$ cat src/rtl/pc_jump_unit_pkg.sv
// Core-wide defines shared by the PC/jump stage: widths, reset vector, FSM encodings.
// Optional link-register write-back is enabled by defining PC_JUMP_LINK_EN.
package pc_jump_unit_pkg;

    localparam int          PC_W          = 16;
    localparam logic [15:0] RESET_PC      = 16'h0000;
    localparam int          FLUSH_CYC_DEF = 2;
    localparam int          CNT_W         = 3;

    typedef enum logic {
        ST_RUN   = 1'b0,
        ST_FLUSH = 1'b1
    } state_e;

endpackage

$ cat src/rtl/pc_jump_unit_target_calc.sv
// Combinational jump target: absolute or PC-relative, with relative wrap detection.
module pc_target_calc #(
    parameter int PC_W = 16
) (
    input  logic [PC_W-1:0] i_pc,
    input  logic [PC_W-1:0] i_jump_off,
    input  logic            i_jump_abs,
    output logic [PC_W-1:0] o_target,
    output logic            o_wrap
);

    logic [PC_W-1:0] w_sum;

    assign w_sum    = i_pc + i_jump_off;
    assign o_target = i_jump_abs ? i_jump_off : w_sum;

    // A forward offset that lands below pc (or backward above it) wrapped the address space.
    assign o_wrap = !i_jump_abs &&
                    ((!i_jump_off[PC_W-1] && (w_sum < i_pc)) ||
                     ( i_jump_off[PC_W-1] && (w_sum > i_pc)));

endmodule

$ cat src/rtl/pc_jump_unit.sv
// PC and jump-consumer stage: sequential fetch, taken jumps with a fixed flush window.
// Define PC_JUMP_LINK_EN to add the link-register write port (link_en/link_we/link_addr).
module pc_jump_unit
    import pc_jump_unit_pkg::*;
#(
    parameter int              PC_W      = pc_jump_unit_pkg::PC_W,
    parameter logic [PC_W-1:0] RESET_PC  = pc_jump_unit_pkg::RESET_PC,
    parameter int              FLUSH_CYC = FLUSH_CYC_DEF
) (
    input  logic            i_clk,
    input  logic            i_rst_n,
    input  logic            i_stall,
    input  logic            i_jump_req,
    input  logic            i_jump_abs,
    input  logic [PC_W-1:0] i_jump_off,
    output logic            o_jump_ack,
    output logic [PC_W-1:0] o_pc,
    output logic            o_pc_valid,
    output logic            o_flush,
    output logic            o_wrap_err
`ifdef PC_JUMP_LINK_EN
    ,
    input  logic            i_link_en,
    output logic            o_link_we,
    output logic [PC_W-1:0] o_link_addr
`endif
);

    state_e           r_state, w_state_nxt;
    logic [CNT_W-1:0] r_cnt, w_cnt_nxt;
    logic [PC_W-1:0]  r_pc, w_pc_nxt;
    logic             r_pc_valid, w_pc_valid_nxt;
    logic             r_flush, w_flush_nxt;
    logic             r_ack, w_ack_nxt;
    logic             r_wrap, w_wrap_nxt;

    logic [PC_W-1:0]  w_target;
    logic             w_wrap;
    logic             w_take;

    pc_target_calc #(.PC_W(PC_W)) u_calc (
        .i_pc       (r_pc),
        .i_jump_off (i_jump_off),
        .i_jump_abs (i_jump_abs),
        .o_target   (w_target),
        .o_wrap     (w_wrap)
    );

    assign w_take = (r_state == ST_RUN) && !i_stall && i_jump_req;

    always_ff @(posedge i_clk) begin
        if (!i_rst_n) r_state <= ST_RUN;
        else          r_state <= w_state_nxt;
    end

    always_comb begin
        w_state_nxt = r_state;
        case (r_state)
            ST_RUN:   if (w_take) w_state_nxt = ST_FLUSH;
            ST_FLUSH: if (r_cnt == '0) w_state_nxt = ST_RUN;
            default:  w_state_nxt = ST_RUN;
        endcase
    end

    always_comb begin
        w_cnt_nxt      = r_cnt;
        w_pc_nxt       = r_pc;
        w_pc_valid_nxt = r_pc_valid;
        w_flush_nxt    = r_flush;
        w_ack_nxt      = 1'b0;
        w_wrap_nxt     = r_wrap;
        case (r_state)
            ST_RUN: begin
                if (w_take) begin
                    w_pc_nxt       = w_target;
                    w_ack_nxt      = 1'b1;
                    w_flush_nxt    = 1'b1;
                    w_pc_valid_nxt = 1'b0;
                    w_cnt_nxt      = CNT_W'(FLUSH_CYC - 1);
                    w_wrap_nxt     = r_wrap | w_wrap;
                end else begin
                    // First valid cycle (after reset) presents pc unchanged; advance afterwards.
                    if (!i_stall && r_pc_valid) w_pc_nxt = r_pc + 1'b1;
                    w_pc_valid_nxt = 1'b1;
                end
            end
            ST_FLUSH: begin
                if (r_cnt == '0) begin
                    w_pc_valid_nxt = 1'b1;
                    w_flush_nxt    = 1'b0;
                end else begin
                    w_cnt_nxt = r_cnt - 1'b1;
                end
            end
            default: ;
        endcase
    end

    always_ff @(posedge i_clk) begin
        if (!i_rst_n) begin
            r_cnt      <= '0;
            r_pc       <= RESET_PC;
            r_pc_valid <= 1'b0;
            r_flush    <= 1'b0;
            r_ack      <= 1'b0;
            r_wrap     <= 1'b0;
        end else begin
            r_cnt      <= w_cnt_nxt;
            r_pc       <= w_pc_nxt;
            r_pc_valid <= w_pc_valid_nxt;
            r_flush    <= w_flush_nxt;
            r_ack      <= w_ack_nxt;
            r_wrap     <= w_wrap_nxt;
        end
    end

    assign o_jump_ack = r_ack;
    assign o_pc       = r_pc;
    assign o_pc_valid = r_pc_valid;
    assign o_flush    = r_flush;
    assign o_wrap_err = r_wrap;

`ifdef PC_JUMP_LINK_EN
    logic            r_link_we;
    logic [PC_W-1:0] r_link_addr;

    always_ff @(posedge i_clk) begin
        if (!i_rst_n) begin
            r_link_we   <= 1'b0;
            r_link_addr <= '0;
        end else begin
            r_link_we <= w_take && i_link_en;
            if (w_take && i_link_en) r_link_addr <= r_pc + 1'b1;
        end
    end

    assign o_link_we   = r_link_we;
    assign o_link_addr = r_link_addr;
`endif

endmodule

$ cat config.mk
export PLATFORM = ihp-sg13g2
export DESIGN_NAME = pc_jump_unit
export DESIGN_NICKNAME = d
export VERILOG_FILES = /design/src/rtl/pc_jump_unit_pkg.sv /design/src/rtl/pc_jump_unit_target_calc.sv /design/src/rtl/pc_jump_unit.sv
export SDC_FILE = /design/constraint.sdc
export NUM_CORES = 1
export LEC_CHECK = 0
export ABC_AREA = 1
export BUFFER_PORTS_ARGS = -buffer_cell sg13g2_buf_2
export CORE_UTILIZATION = 28
export CTS_BUF_LIST = sg13g2_buf_16
export CTS_CLUSTER_DIAMETER = 200
export CTS_CLUSTER_SIZE = 6
export DETAILED_ROUTE_END_ITERATION = 16
export GPL_TIMING_DRIVEN = 0
export SLEW_MARGIN = 5
export SYNTH_ARGS = -nofsm -noshare
export SYNTH_HDL_FRONTEND = slang
export SYNTH_SLANG_ARGS = --single-unit
export TNS_END_PERCENT = 100
$ cat constraint.sdc
create_clock -name i_clk -period 2.4 [get_ports i_clk]
set_input_delay 0.48 -clock i_clk [delete_from_list [all_inputs] [get_ports i_clk]]
set_output_delay 0.48 -clock i_clk [all_outputs]
set_load 0.05 [all_outputs]
$ cat ihp-sg13g2_excerpts/config.mk
# Excerpt of ihp-sg13g2/config.mk
# A value set with ?= is a default, which the design's own settings replace.
export DONT_USE_CELLS += \
sg13g2_lgcp_1 \
sg13g2_sighold \
sg13g2_slgcp_1 \
sg13g2_dfrbp_2
export IO_PLACER_V ?= Metal2
export IO_PLACER_H ?= Metal3
export CORE_MARGIN ?= 17.5
export PLACE_DENSITY ?= 0.65
export MIN_ROUTING_LAYER    ?= Metal2
export MAX_ROUTING_LAYER    ?= Metal5
$ cat ihp-sg13g2_excerpts/tech.lef
# Excerpt of ihp-sg13g2/lef/sg13g2_tech.lef
LAYER Metal2
  TYPE ROUTING ;
  DIRECTION VERTICAL ;
  PITCH 0.48 ;
  WIDTH 0.20 ;
END Metal2
LAYER Metal3
  TYPE ROUTING ;
  DIRECTION HORIZONTAL ;
  PITCH 0.42 ;
  WIDTH 0.20 ;
END Metal3
LAYER Metal4
  TYPE ROUTING ;
  DIRECTION VERTICAL ;
  PITCH 0.48 ;
  WIDTH 0.20 ;
END Metal4
LAYER Metal5
  TYPE ROUTING ;
  DIRECTION HORIZONTAL ;
  PITCH 0.42 ;
  WIDTH 0.20 ;
END Metal5
# Excerpt of ihp-sg13g2/lef/sg13g2_stdcell.lef
SITE CoreSite
  CLASS CORE ;
  SIZE 0.48 BY 3.78 ;
END CoreSite
$ cat ihp-sg13g2_excerpts/setRC.tcl
# Excerpt of ihp-sg13g2/setRC.tcl
# kohm/um and pF/um, for estimates until the routed wires are extracted.
set_layer_rc -layer Metal2 -resistance 2.53519E-03 -capacitance 1.69121E-04
set_layer_rc -layer Metal3 -resistance 1.54329E-03 -capacitance 1.82832E-04
set_layer_rc -layer Metal4 -resistance 6.31424E-04 -capacitance 1.66454E-04
set_layer_rc -layer Metal5 -resistance 6.84051E-04 -capacitance 8.57431E-05
set_wire_rc -signal -resistance 2.07259E-03 -capacitance 1.73072E-04
set_wire_rc -clock -resistance 2.48603E-03 -capacitance 1.44812E-04
$ cat ihp-sg13g2_excerpts/cells.lib
/* Parts of the Liberty data used for synthesis and timing (excerpt, values as in the source). It
   holds, for a selection of cell families, the type with the most total area after synthesis. It
   also covers part of the worst setup path after layout. Delay tables are given for some arcs of
   that path, cut to the rows and columns near its slews and loads. The other tables are samples,
   cut to their first index points. Everything else is left out. */
/* ihp-sg13g2/lib/sg13g2_stdcell_typ_1p20V_25C.lib */
library (sg13g2_stdcell_typ_1p20V_25C) {
  delay_model : table_lookup;
  capacitive_load_unit (1,pf);
  leakage_power_unit : "1pW";
  time_unit : "1ns";
  voltage_unit : "1V";
  nom_temperature : 25;
  nom_voltage : 1.2;
  operating_conditions (sg13g2_stdcell_typ_1p20V_25C) {
    process : 1;
    temperature : 25;
    voltage : 1.2;
  }
  lu_table_template (TIMING_DELAY_7x7ds1) {
    variable_1 : input_net_transition;
    variable_2 : total_output_net_capacitance;
  }
  power_lut_template (passive_POWER_7x1ds1) {
    variable_1 : input_transition_time;
  }
  cell (sg13g2_a21oi_1) {
    area : 9.072;
    pin (Y) {
      direction : "output";
      function : "!((A1*A2)+B1)";
      timing () {
        related_pin : "A1";
        timing_sense : negative_unate;
        timing_type : combinational;
        cell_fall (TIMING_DELAY_7x7ds1) {
          index_1 ("0.0186, 0.0966, 0.174");
          index_2 ("0.001, 0.0234");
          values ( \
            "0.0394872, 0.134277", \
            "0.0686326, 0.176287", \
            "0.0868663, 0.213236" \
          );
        }
      }
    }
    pin (A1) {
      direction : "input";
      capacitance : 0.00301392;
    }
    pin (A2) {
      direction : "input";
      capacitance : 0.00304949;
    }
    pin (B1) {
      direction : "input";
      capacitance : 0.00287829;
    }
  }
  cell (sg13g2_a221oi_1) {
    area : 14.5152;
    cell_leakage_power : 157.856;
    pin (Y) {
      direction : "output";
      function : "!((A1*A2)+(B1*B2)+C1)";
    }
    pin (A1) {
      direction : "input";
      capacitance : 0.00296655;
    }
    pin (A2) {
      direction : "input";
      capacitance : 0.00300247;
    }
    pin (B1) {
      direction : "input";
      capacitance : 0.00292453;
    }
    pin (B2) {
      direction : "input";
      capacitance : 0.00302059;
    }
    pin (C1) {
      direction : "input";
      capacitance : 0.0028559;
    }
  }
  cell (sg13g2_buf_1) {
    area : 7.2576;
    pin (X) {
      direction : "output";
      function : "A";
      timing () {
        related_pin : "A";
        timing_sense : positive_unate;
        timing_type : combinational;
        cell_rise (TIMING_DELAY_7x7ds1) {
          index_1 ("0.0186, 0.0966, 0.174");
          index_2 ("0.001, 0.0234, 0.039");
          values ( \
            "0.0497009, 0.115315, 0.158891", \
            "0.0829743, 0.149228, 0.192875", \
            "0.103788, 0.170779, 0.214343" \
          );
        }
      }
    }
    pin (A) {
      direction : "input";
      capacitance : 0.00226339;
    }
  }
  cell (sg13g2_buf_16) {
    area : 45.36;
    pin (X) {
      direction : "output";
      function : "A";
      timing () {
        related_pin : "A";
        timing_sense : positive_unate;
        timing_type : combinational;
        cell_rise (TIMING_DELAY_7x7ds1) {
          index_1 ("0.0186, 0.0966, 0.174");
          index_2 ("0.001, 0.3744");
          values ( \
            "0.0559696, 0.129942", \
            "0.09361, 0.168776", \
            "0.118026, 0.195208" \
          );
        }
      }
    }
    pin (A) {
      direction : "input";
      capacitance : 0.0170499;
    }
  }
  cell (sg13g2_dfrbpq_1) {
    area : 48.9888;
    cell_leakage_power : 510.516;
    pin (Q) {
      direction : "output";
      function : "IQ";
    }
    pin (CLK) {
      direction : "input";
      capacitance : 0.00276968;
      internal_power () {
        rise_power (passive_POWER_7x1ds1) {
          index_1 ("0.0186, 0.0966, 0.174");
          values ( \
            "0.0110468, 0.0106605, 0.0106869" \
          );
        }
      }
    }
    pin (D) {
      direction : "input";
      capacitance : 0.00141962;
    }
    pin (RESET_B) {
      direction : "input";
      capacitance : 0.00508666;
    }
    ff (IQ,IQN) {
      clear : "RESET_B'";
      clocked_on : "CLK";
      next_state : "D";
    }
  }
  cell (sg13g2_nand2_1) {
    area : 7.2576;
    cell_leakage_power : 81.2456;
    pin (Y) {
      direction : "output";
      function : "!(A*B)";
      timing () {
        related_pin : "B";
        timing_sense : negative_unate;
        timing_type : combinational;
        cell_fall (TIMING_DELAY_7x7ds1) {
          index_1 ("0.0966, 0.174, 0.3294");
          index_2 ("0.001, 0.0234, 0.039");
          values ( \
            "0.0596944, 0.16506, 0.229528", \
            "0.0739712, 0.196359, 0.264002", \
            "0.0923331, 0.247586, 0.323694" \
          );
        }
      }
    }
    pin (A) {
      direction : "input";
      capacitance : 0.00288593;
    }
    pin (B) {
      direction : "input";
      capacitance : 0.00297812;
    }
  }
  cell (sg13g2_nand2_2) {
    area : 10.8864;
    pin (Y) {
      direction : "output";
      function : "!(A*B)";
      timing () {
        related_pin : "B";
        timing_sense : negative_unate;
        timing_type : combinational;
        cell_fall (TIMING_DELAY_7x7ds1) {
          index_1 ("0.0186, 0.0966");
          index_2 ("0.001, 0.0468");
          values ( \
            "0.0335398, 0.133185", \
            "0.0573555, 0.170153" \
          );
        }
      }
    }
    pin (A) {
      direction : "input";
      capacitance : 0.00559162;
    }
    pin (B) {
      direction : "input";
      capacitance : 0.00571313;
    }
  }
  cell (sg13g2_nand3b_1) {
    area : 12.7008;
    pin (Y) {
      direction : "output";
      function : "!(!A_N*B*C)";
      timing () {
        related_pin : "A_N";
        timing_sense : positive_unate;
        timing_type : combinational;
        cell_fall (TIMING_DELAY_7x7ds1) {
          index_1 ("0.0186, 0.0966, 0.174");
          index_2 ("0.001, 0.0234");
          values ( \
            "0.0761481, 0.214057", \
            "0.107709, 0.245637", \
            "0.127132, 0.265134" \
          );
        }
      }
    }
    pin (A_N) {
      direction : "input";
      capacitance : 0.00222256;
    }
    pin (B) {
      direction : "input";
      capacitance : 0.00297309;
    }
    pin (C) {
      direction : "input";
      capacitance : 0.00298984;
    }
  }
  cell (sg13g2_o21ai_1) {
    area : 9.072;
    pin (Y) {
      direction : "output";
      function : "!((A1+A2)*B1)";
      timing () {
        related_pin : "A1";
        timing_sense : negative_unate;
        timing_type : combinational;
        cell_rise (TIMING_DELAY_7x7ds1) {
          index_1 ("0.0186, 0.0966");
          index_2 ("0.001, 0.0234");
          values ( \
            "0.0668415, 0.223627", \
            "0.0953483, 0.256032" \
          );
        }
      }
    }
    pin (A1) {
      direction : "input";
      capacitance : 0.00337155;
    }
    pin (A2) {
      direction : "input";
      capacitance : 0.0033406;
    }
    pin (B1) {
      direction : "input";
      capacitance : 0.00320963;
    }
  }
}
======== After elaboration in Yosys (flattened, before gate mapping) ========
Cells that the tools add are included.
storage, ports and cells
  logic and storage cells ................. 50
  flip-flop bits (word level) ............. 24
operators by class
  bitwise logic cells ..................... 3
  multiplexer cells ....................... 15
  reduce and logical (&&, ||, !) cells .... 17
  $add $sub $neg .......................... 3
  equal/unequal tests ..................... 3
  order comparisons ....................... 2
operator list
  kind                                               count
  2-to-1 mux 16 bit                                  3
  adder 16 x 1 -> 16 bit (second input constant)     1
  adder 16 bit                                       1
  > comparator 16 bit                                1
  < comparator 16 bit                                1
  AND reduction 2 bit                                4
  logical AND 1 bit                                  6
  2-to-1 mux 1 bit                                   6
  2-to-1 mux 3 bit                                   2
  case mux 1 bit (2 select lines)                    3
  case mux 3 bit (2 select lines)                    1
  != test 2 bit (second input constant)              2
  logical NOT 1 bit                                  3
  logical NOT 3 bit                                  1
  subtractor 3 x 1 -> 3 bit (second input constant)  1
  != test 2 x 1 -> 1 bit (second input constant)     1
  NOT 1 bit                                          2
  nonzero test 2 bit                                 1
  OR reduction 2 bit                                 1
  logical OR 1 bit                                   1
  OR 1 bit                                           1

======== Depth between registers and ports, before layout ========
  depth after elaboration ................. 6
  gate-level depth with buffers ........... 24

======== Modules after synthesis ========
A second synthesis with hierarchy kept.
unflattened totals
  cell total of the unflattened synthesis .. 334
  area total of the unflattened synthesis .. 3839.2 um^2
by module, submodules not included
  module          cells an instance  sequential area each (um^2)  area an instance (um^2)  times used
  pc_jump_unit    160                1175.7                       2358.7                   1
  pc_target_calc  174                0.0                          1480.6                   1

======== Worst setup path before layout ========
No wires, ideal clock.
  kind .................................... input to register
  start point ............................. input port i_jump_off[0]
  end point ............................... register r_wrap (netlist: o_wrap_err)
  setup time .............................. 0.126 ns
  arrival ................................. 2.070 ns
  stages .................................. 22
  slack ................................... 0.203 ns
  cells stage by stage .................... nand2_2 -> o21ai_1 -> nand2_1 -> nand2_2 -> nand2_2 -> nand3_1 -> nand3_1 -> nand2_2 -> nand3_1 -> nand2_2 -> nand3_1 -> nand2_2 -> nand3_1 -> nand2_2 -> nand3_1 -> nand2_2 -> nand3_1 -> nand3_1 -> nand3_1 -> nand3_1 -> nand3_1 -> a21oi_1
between the ends
  longest elaborated chain between the ends .. 6
  elaborated cells on any way between the ends .. 8
ends and longest elaborated chain
  what                                                               line                                                            source
  from (decl)                                                        pc_jump_unit.sv:15                                              input logic [PC_W-1:0] i_jump_off,
  adder 16 bit (*)                                                   pc_jump_unit_target_calc.sv:14                                  assign w_sum = i_pc + i_jump_off;
  < comparator 16 bit / > comparator 16 bit (equally long branches)  pc_jump_unit_target_calc.sv:19, pc_jump_unit_target_calc.sv:20
  logical AND 1 bit (on tied branches)                               pc_jump_unit_target_calc.sv:19, pc_jump_unit_target_calc.sv:20
  logical OR 1 bit (*)                                               pc_jump_unit_target_calc.sv:19                                  ((!i_jump_off[PC_W-1] && (w_sum < i_pc)) ||
  logical AND 1 bit (*)                                              pc_jump_unit_target_calc.sv:18                                  assign o_wrap = !i_jump_abs &&
  OR 1 bit (*)                                                       pc_jump_unit.sv:80                                              w_wrap_nxt = r_wrap | w_wrap;
  to (signal assigned)                                               pc_jump_unit.sv:113                                             r_wrap <= w_wrap_nxt;
  to (decl)                                                          pc_jump_unit.sv:35                                              logic r_wrap, w_wrap_nxt;
Every way passes the cells marked *; elsewhere a longest branch is shown, timed or not.
A chain may end at the register's enable or synchronous reset.

======== Worst setup path after layout ========
  start point ............................. input port i_jump_off[0]
  end point ............................... register r_pc[7] (netlist: o_pc[7])
between the ends
  longest elaborated chain between the ends .. 3
ends and longest elaborated chain
  what                  line                            source
  adder 16 bit          pc_jump_unit_target_calc.sv:14
  2-to-1 mux 16 bit     pc_jump_unit_target_calc.sv:15  assign o_target = i_jump_abs ? i_jump_off : w_sum;
  2-to-1 mux 16 bit     pc_jump_unit.sv:74              if (w_take) begin
  to (signal assigned)  pc_jump_unit.sv:109             r_pc <= w_pc_nxt;
  to (decl)             pc_jump_unit.sv:31              logic [PC_W-1:0] r_pc, w_pc_nxt;
No other way between the ends.

======== Cells and area after synthesis, for the excerpt's cell types ========
instances and area
  cell type         count  area of all instances (um^2)
  dfrbpq_1          24     1175.7
  nand2_1           60     435.5
  a221oi_1          23     333.8
  a21oi_1           17     154.2
  o21ai_1           11     99.8
  nand2_2           9      98.0
  buf_1             7      50.8
  nand3b_1          4      50.8
  other types (15)  142    1179.2
  total             297    3577.8

======== Slew, load and delay along the final worst setup path ========
Extracted parasitics: loads include the wires, and delays are computed at the effective capacitance, not at the whole load.
launch
  kind .................................... input to register
  arrival at the input port ............... 0.4800 ns
arc by arc
  cell type       pins      edges         wire delay to the input (ns)  input slew (ns)  fanout  output load (pF)  arc delay (ns)  arrival at the output (ns)
  buf_16          A -> X    rise -> rise  0.0004                        0.0007           2       0.0181            0.0506          0.5310
  nand2_2         B -> Y    rise -> fall  0.0005                        0.0176           2       0.0106            0.0541          0.5856
  o21ai_1         A1 -> Y   fall -> rise  0.0000                        0.0572           2       0.0104            0.1476          0.7333
  nand2_1         B -> Y    rise -> fall  0.0001                        0.1346           1       0.0063            0.0937          0.8270
  nand2_2         A -> Y    fall -> rise  0.0000                        0.0610           2       0.0146            0.0540          0.8810
  nand2_2         A -> Y    rise -> fall  0.0002                        0.0478           2       0.0071            0.0499          0.9312
  nand3_1         A -> Y    fall -> rise  0.0001                        0.0449           2       0.0086            0.0574          0.9887
  nand3_1         A -> Y    rise -> fall  0.0001                        0.0601           2       0.0120            0.1273          1.1161
  nand2_2         B -> Y    fall -> rise  0.0002                        0.1223           2       0.0118            0.0746          1.1909
  buf_1           A -> X    rise -> rise  0.0001                        0.0541           1       0.0055            0.0781          1.2692
  buf_1           A -> X    rise -> rise  0.0001                        0.0328           1       0.0029            0.0612          1.3305
  buf_1           A -> X    rise -> rise  0.0000                        0.0223           1       0.0035            0.0586          1.3892
  [4 not listed]  -         -             -                             -                -       -                 -               -
  buf_1           A -> X    rise -> rise  0.0000                        0.0236           1       0.0034            0.0589          1.7019
  buf_1           A -> X    rise -> rise  0.0000                        0.0240           1       0.0091            0.0755          1.7775
  buf_1           A -> X    rise -> rise  0.0002                        0.0454           1       0.0072            0.0793          1.8569
  buf_1           A -> X    rise -> rise  0.0001                        0.0388           1       0.0040            0.0672          1.9243
  buf_1           A -> X    rise -> rise  0.0000                        0.0268           1       0.0039            0.0616          1.9860
  buf_1           A -> X    rise -> rise  0.0000                        0.0258           1       0.0074            0.0714          2.0574
  buf_1           A -> X    rise -> rise  0.0001                        0.0389           1       0.0061            0.0733          2.1308
  buf_1           A -> X    rise -> rise  0.0001                        0.0344           1       0.0064            0.0724          2.2033
  buf_1           A -> X    rise -> rise  0.0001                        0.0356           1       0.0085            0.0788          2.2822
  a21oi_1         A1 -> Y   rise -> fall  0.0001                        0.0435           1       0.0040            0.0620          2.3444
  nand3b_1        A_N -> Y  fall -> fall  0.0000                        0.0497           1       0.0082            0.1329          2.4773
  a21oi_2         A1 -> Y   fall -> rise  0.0001                        0.1084           1       0.0044            0.0802          2.5576
at the end point
  arrival ................................. 2.5576 ns
  data required time ...................... 2.4109 ns
  slack ................................... -0.1467 ns

==> impl_metrics.json <==
{
  "vias": 2288,
  "die_h_um": 148,
  "comb_power_share": 0.230,
  "cts_sinks": 24,
  "cts_root_buffer": "buf_16",
  "final_nets": 436,
  "fin_crit_ns": 2.55,
  "avgRoutedWirePerCell_um": 21.8,
  "violations": "setup timing",
  "syn_inst": 297,
  "die_w_um": 148,
  "crit_type": "in -> reg",
  "ys_seq_elements": 24,
  "synth-compound-area-share": 0.187,
  "hold_viol_final": 0,
  "grt_pass1_wl_um": 13100,
  "io_buffers": 40,
  "swShare": 0.251,
  "tightest_slew_ns": 0.355,
  "grt_pass1_vias": 2131,
  "ir_drop_mv": 4.16,
  "finalCritPeriodShare": 1.06,
  "floorplan.tapcells": 0,
  "placed_cell_area_mm2": 0.00417,
  "start_util": 0.291,
  "ant_nets": 0,
  "grt_use_total": 0.0529,
  "syn2layout_area_growth_pct": 32.6,
  "postSynthAreaPerCell_um2": 12.0,
  "clk_latency_ns": 0.13,
  "ys_top_cells_by_area": "dfrbpq_1 (33%), nand2_1 (12%), a221oi_1 (9.3%)",
  "die-area_mm2": 0.0219,
  "timing.hold.ws_ns": 0.286,
  "hpwlAfterDp_um": 6730,
  "drv_fanout": 0,
  "synth_comb_area_leader": "simple AND/OR/NAND/NOR gates",
  "synth_xor_area_frac": 0.0568,
  "antenna_found_initial": 0,
  "slew_headroom": 0.858,
  "status": "finished, violations left",
  "ys_seq_area_frac": 0.329,
  "grt_overflow_total": 0,
  "synthMuxAreaShare": 0,
  "clk_pin_slew_ns": 0.02,
  "powerDensity_mw_per_mm2": 281,
  "layout_common_cells": "nand2_1 (57), buf_1 (55), inv_1 (45), buf_2 (39), nor2_1 (30)",
  "cp.required_ns": 2.41,
  "fin_skew_ns": 0.000952,
  "wl_um": 8990,
  "layout_setup_ws_ns": -0.147,
  "first_iter_violations": 159,
  "rsz0062_at_grt": "true",
  "drive_gt1_frac": 0.160,
  "fillCellCount": 811,
  "layout_commonest_cell": "nand2_1",
  "routabilityCongestion": 0.508,
  "pin_count": 41,
  "fmax_mhz": 393,
  "holdBufCountCts": 0,
  "maxCapViolCount": 0,
  "cp-start-kind": "input pin",
  "synth_top_cell_by_area": "dfrbpq_1",
  "htree_levels": 2,
  "yosysWarnings": 1,
  "n_antenna_cell": 0,
  "rows": 29,
  "arrival_ns": 2.56,
  "via_per_inst": 5.54,
  "cts_buffer_depth": 2,
  "crit_path_end_kind": "register",
  "synth_top_area_share": 0.329,
  "synth_simple_gate_area_frac": 0.337,
  "worstPathMaxFanout": 2,
  "design_area_mm2": 0.00474,
  "cts_tree": "done",
  "p_seq_frac": 0.450,
  "p_leak_nw": 492,
  "drc": 0,
  "slew_viol_final": 0,
  "cts_buffers": 5,
  "pwr-share-clk": 0.320,
  "syn_area_mm2": 0.00358,
  "hold_class": "reg -> reg",
  "grt_max_degree": 9,
  "finalSetupViolCount": 2,
  "internal-power_mw": 0.999,
  "drt-pass1-iter-count": 4,
  "ys_types": 23,
  "power_switching_mw": 0.334,
  "core_mm2": 0.0123
}
==> cell usage after synthesis, drive strengths merged <==
master and n:
xnor2 6, a221oi 23, a22oi 4, xor2 8, nand2 69, o21ai 11, nand4 1, dfrbpq 24
tiehi 1, nor2 34, a21oi 17, buf 8, a21o 3, nor3 4, nand2b 12, nand3b 4
inv 46, nand3 22
==> per-stage QoR <==
stage / util / total power [mW] / setup WS [ns] / std cells / setup TNS (ns)
4_1_cts: 0.367 / 1.32 / 0.00458 / 391 / 0
3_3_place_gp: 0.334 / 0.861 / -0.116 / 360 / -0.116
2_1_floorplan: - / 0.790 / 0.203 / 320 / 0
6_report: 0.385 / 1.33 / -0.147 / 413 / -0.221
5_1_grt: 0.385 / 1.39 / -0.259 / 413 / -0.475
3_5_place_dp: 0.338 / 0.872 / -0.207 / 368 / -0.302
==> area by class of cell <==
cell class              instances  area [um2]  area share
plain buffers                   8        65.3      0.0138
clock buffers                   5         227      0.0478
inverters                      46         252      0.0532
multi-input cells             218        2100       0.443
flip-flops and latches         24        1180       0.248
tie cells                      24         174      0.0367
repair buffers                 88         748       0.158
==> worst paths after layout <==
kind	start	endpoint	slack (ns)	cells after the start
setup / recovery	i_jump_off[0]	o_pc[7]	-0.15	28
hold / removal	o_wrap_err	o_wrap_err	0.29	2
setup reg to reg	o_pc[0]	o_pc[7]	-0.01	27
hold reg to reg	o_wrap_err	o_wrap_err	0.29	2
==> sequential cells by signal, indices dropped and copies added, names as in the netlist <==
register,cells
o_pc_valid,1
o_pc,16
r_cnt,3
o_flush,1
o_jump_ack,1
o_wrap_err,1
r_state,1
==> layer usage <==
layer,track usage,wire (um),up-vias
Metal5,0,0,-
Metal2,0.137,4910,1007
Metal4,0,453,0
Metal3,0.0810,3620,63
Metal1,-,-,1218
==> repair_timing <==
action                                  CTS  global route
endpoints found under the setup margin    1             4
pin swaps                                 1            12
endpoints found under the hold margin     0             0
setup buffers                            18            25
resized for setup                         0             8
==> kinds of logic (layout without fill, tap and decap cells) <==
family,Yosys count,in the layout
xor+xnor,14,14
buf+inv,54,147
other cells,1,24
simple gates,146,146
flops,24,24
compound gates,58,58
==> power by group through the flow <==
| stage | clock network (mW) | registers [mW] | logic (mW) |
|---|---|---|---|
| 2_1_floorplan | 0 | 0.644 | 0.146 |
| 3_3_place_gp | 0 | 0.604 | 0.257 |
| 3_5_place_dp | 0 | 0.604 | 0.267 |
| 4_1_cts | 0.439 | 0.600 | 0.276 |
| 5_1_grt | 0.452 | 0.604 | 0.334 |
| 6_report | 0.427 | 0.601 | 0.307 |
==> worst max-delay path, cell delays in order <==
cell and delay [ns]:
buf_16 0.05, nand2_2 0.05, o21ai_1 0.15, nand2_1 0.09
nand2_2 0.05, nand2_2 0.05, nand3_1 0.06, nand3_1 0.13
nand2_2 0.07, buf_1 0.08, buf_1 0.06, buf_1 0.06
buf_1 0.06, buf_1 0.06, buf_1 0.07, buf_1 0.06
buf_1 0.06, buf_1 0.08, buf_1 0.08, buf_1 0.07
buf_1 0.06, buf_1 0.07, buf_1 0.07, buf_1 0.07
buf_1 0.08, a21oi_1 0.06, nand3b_1 0.13, a21oi_2 0.08
Note: power is estimated with default switching activity, not from simulation.
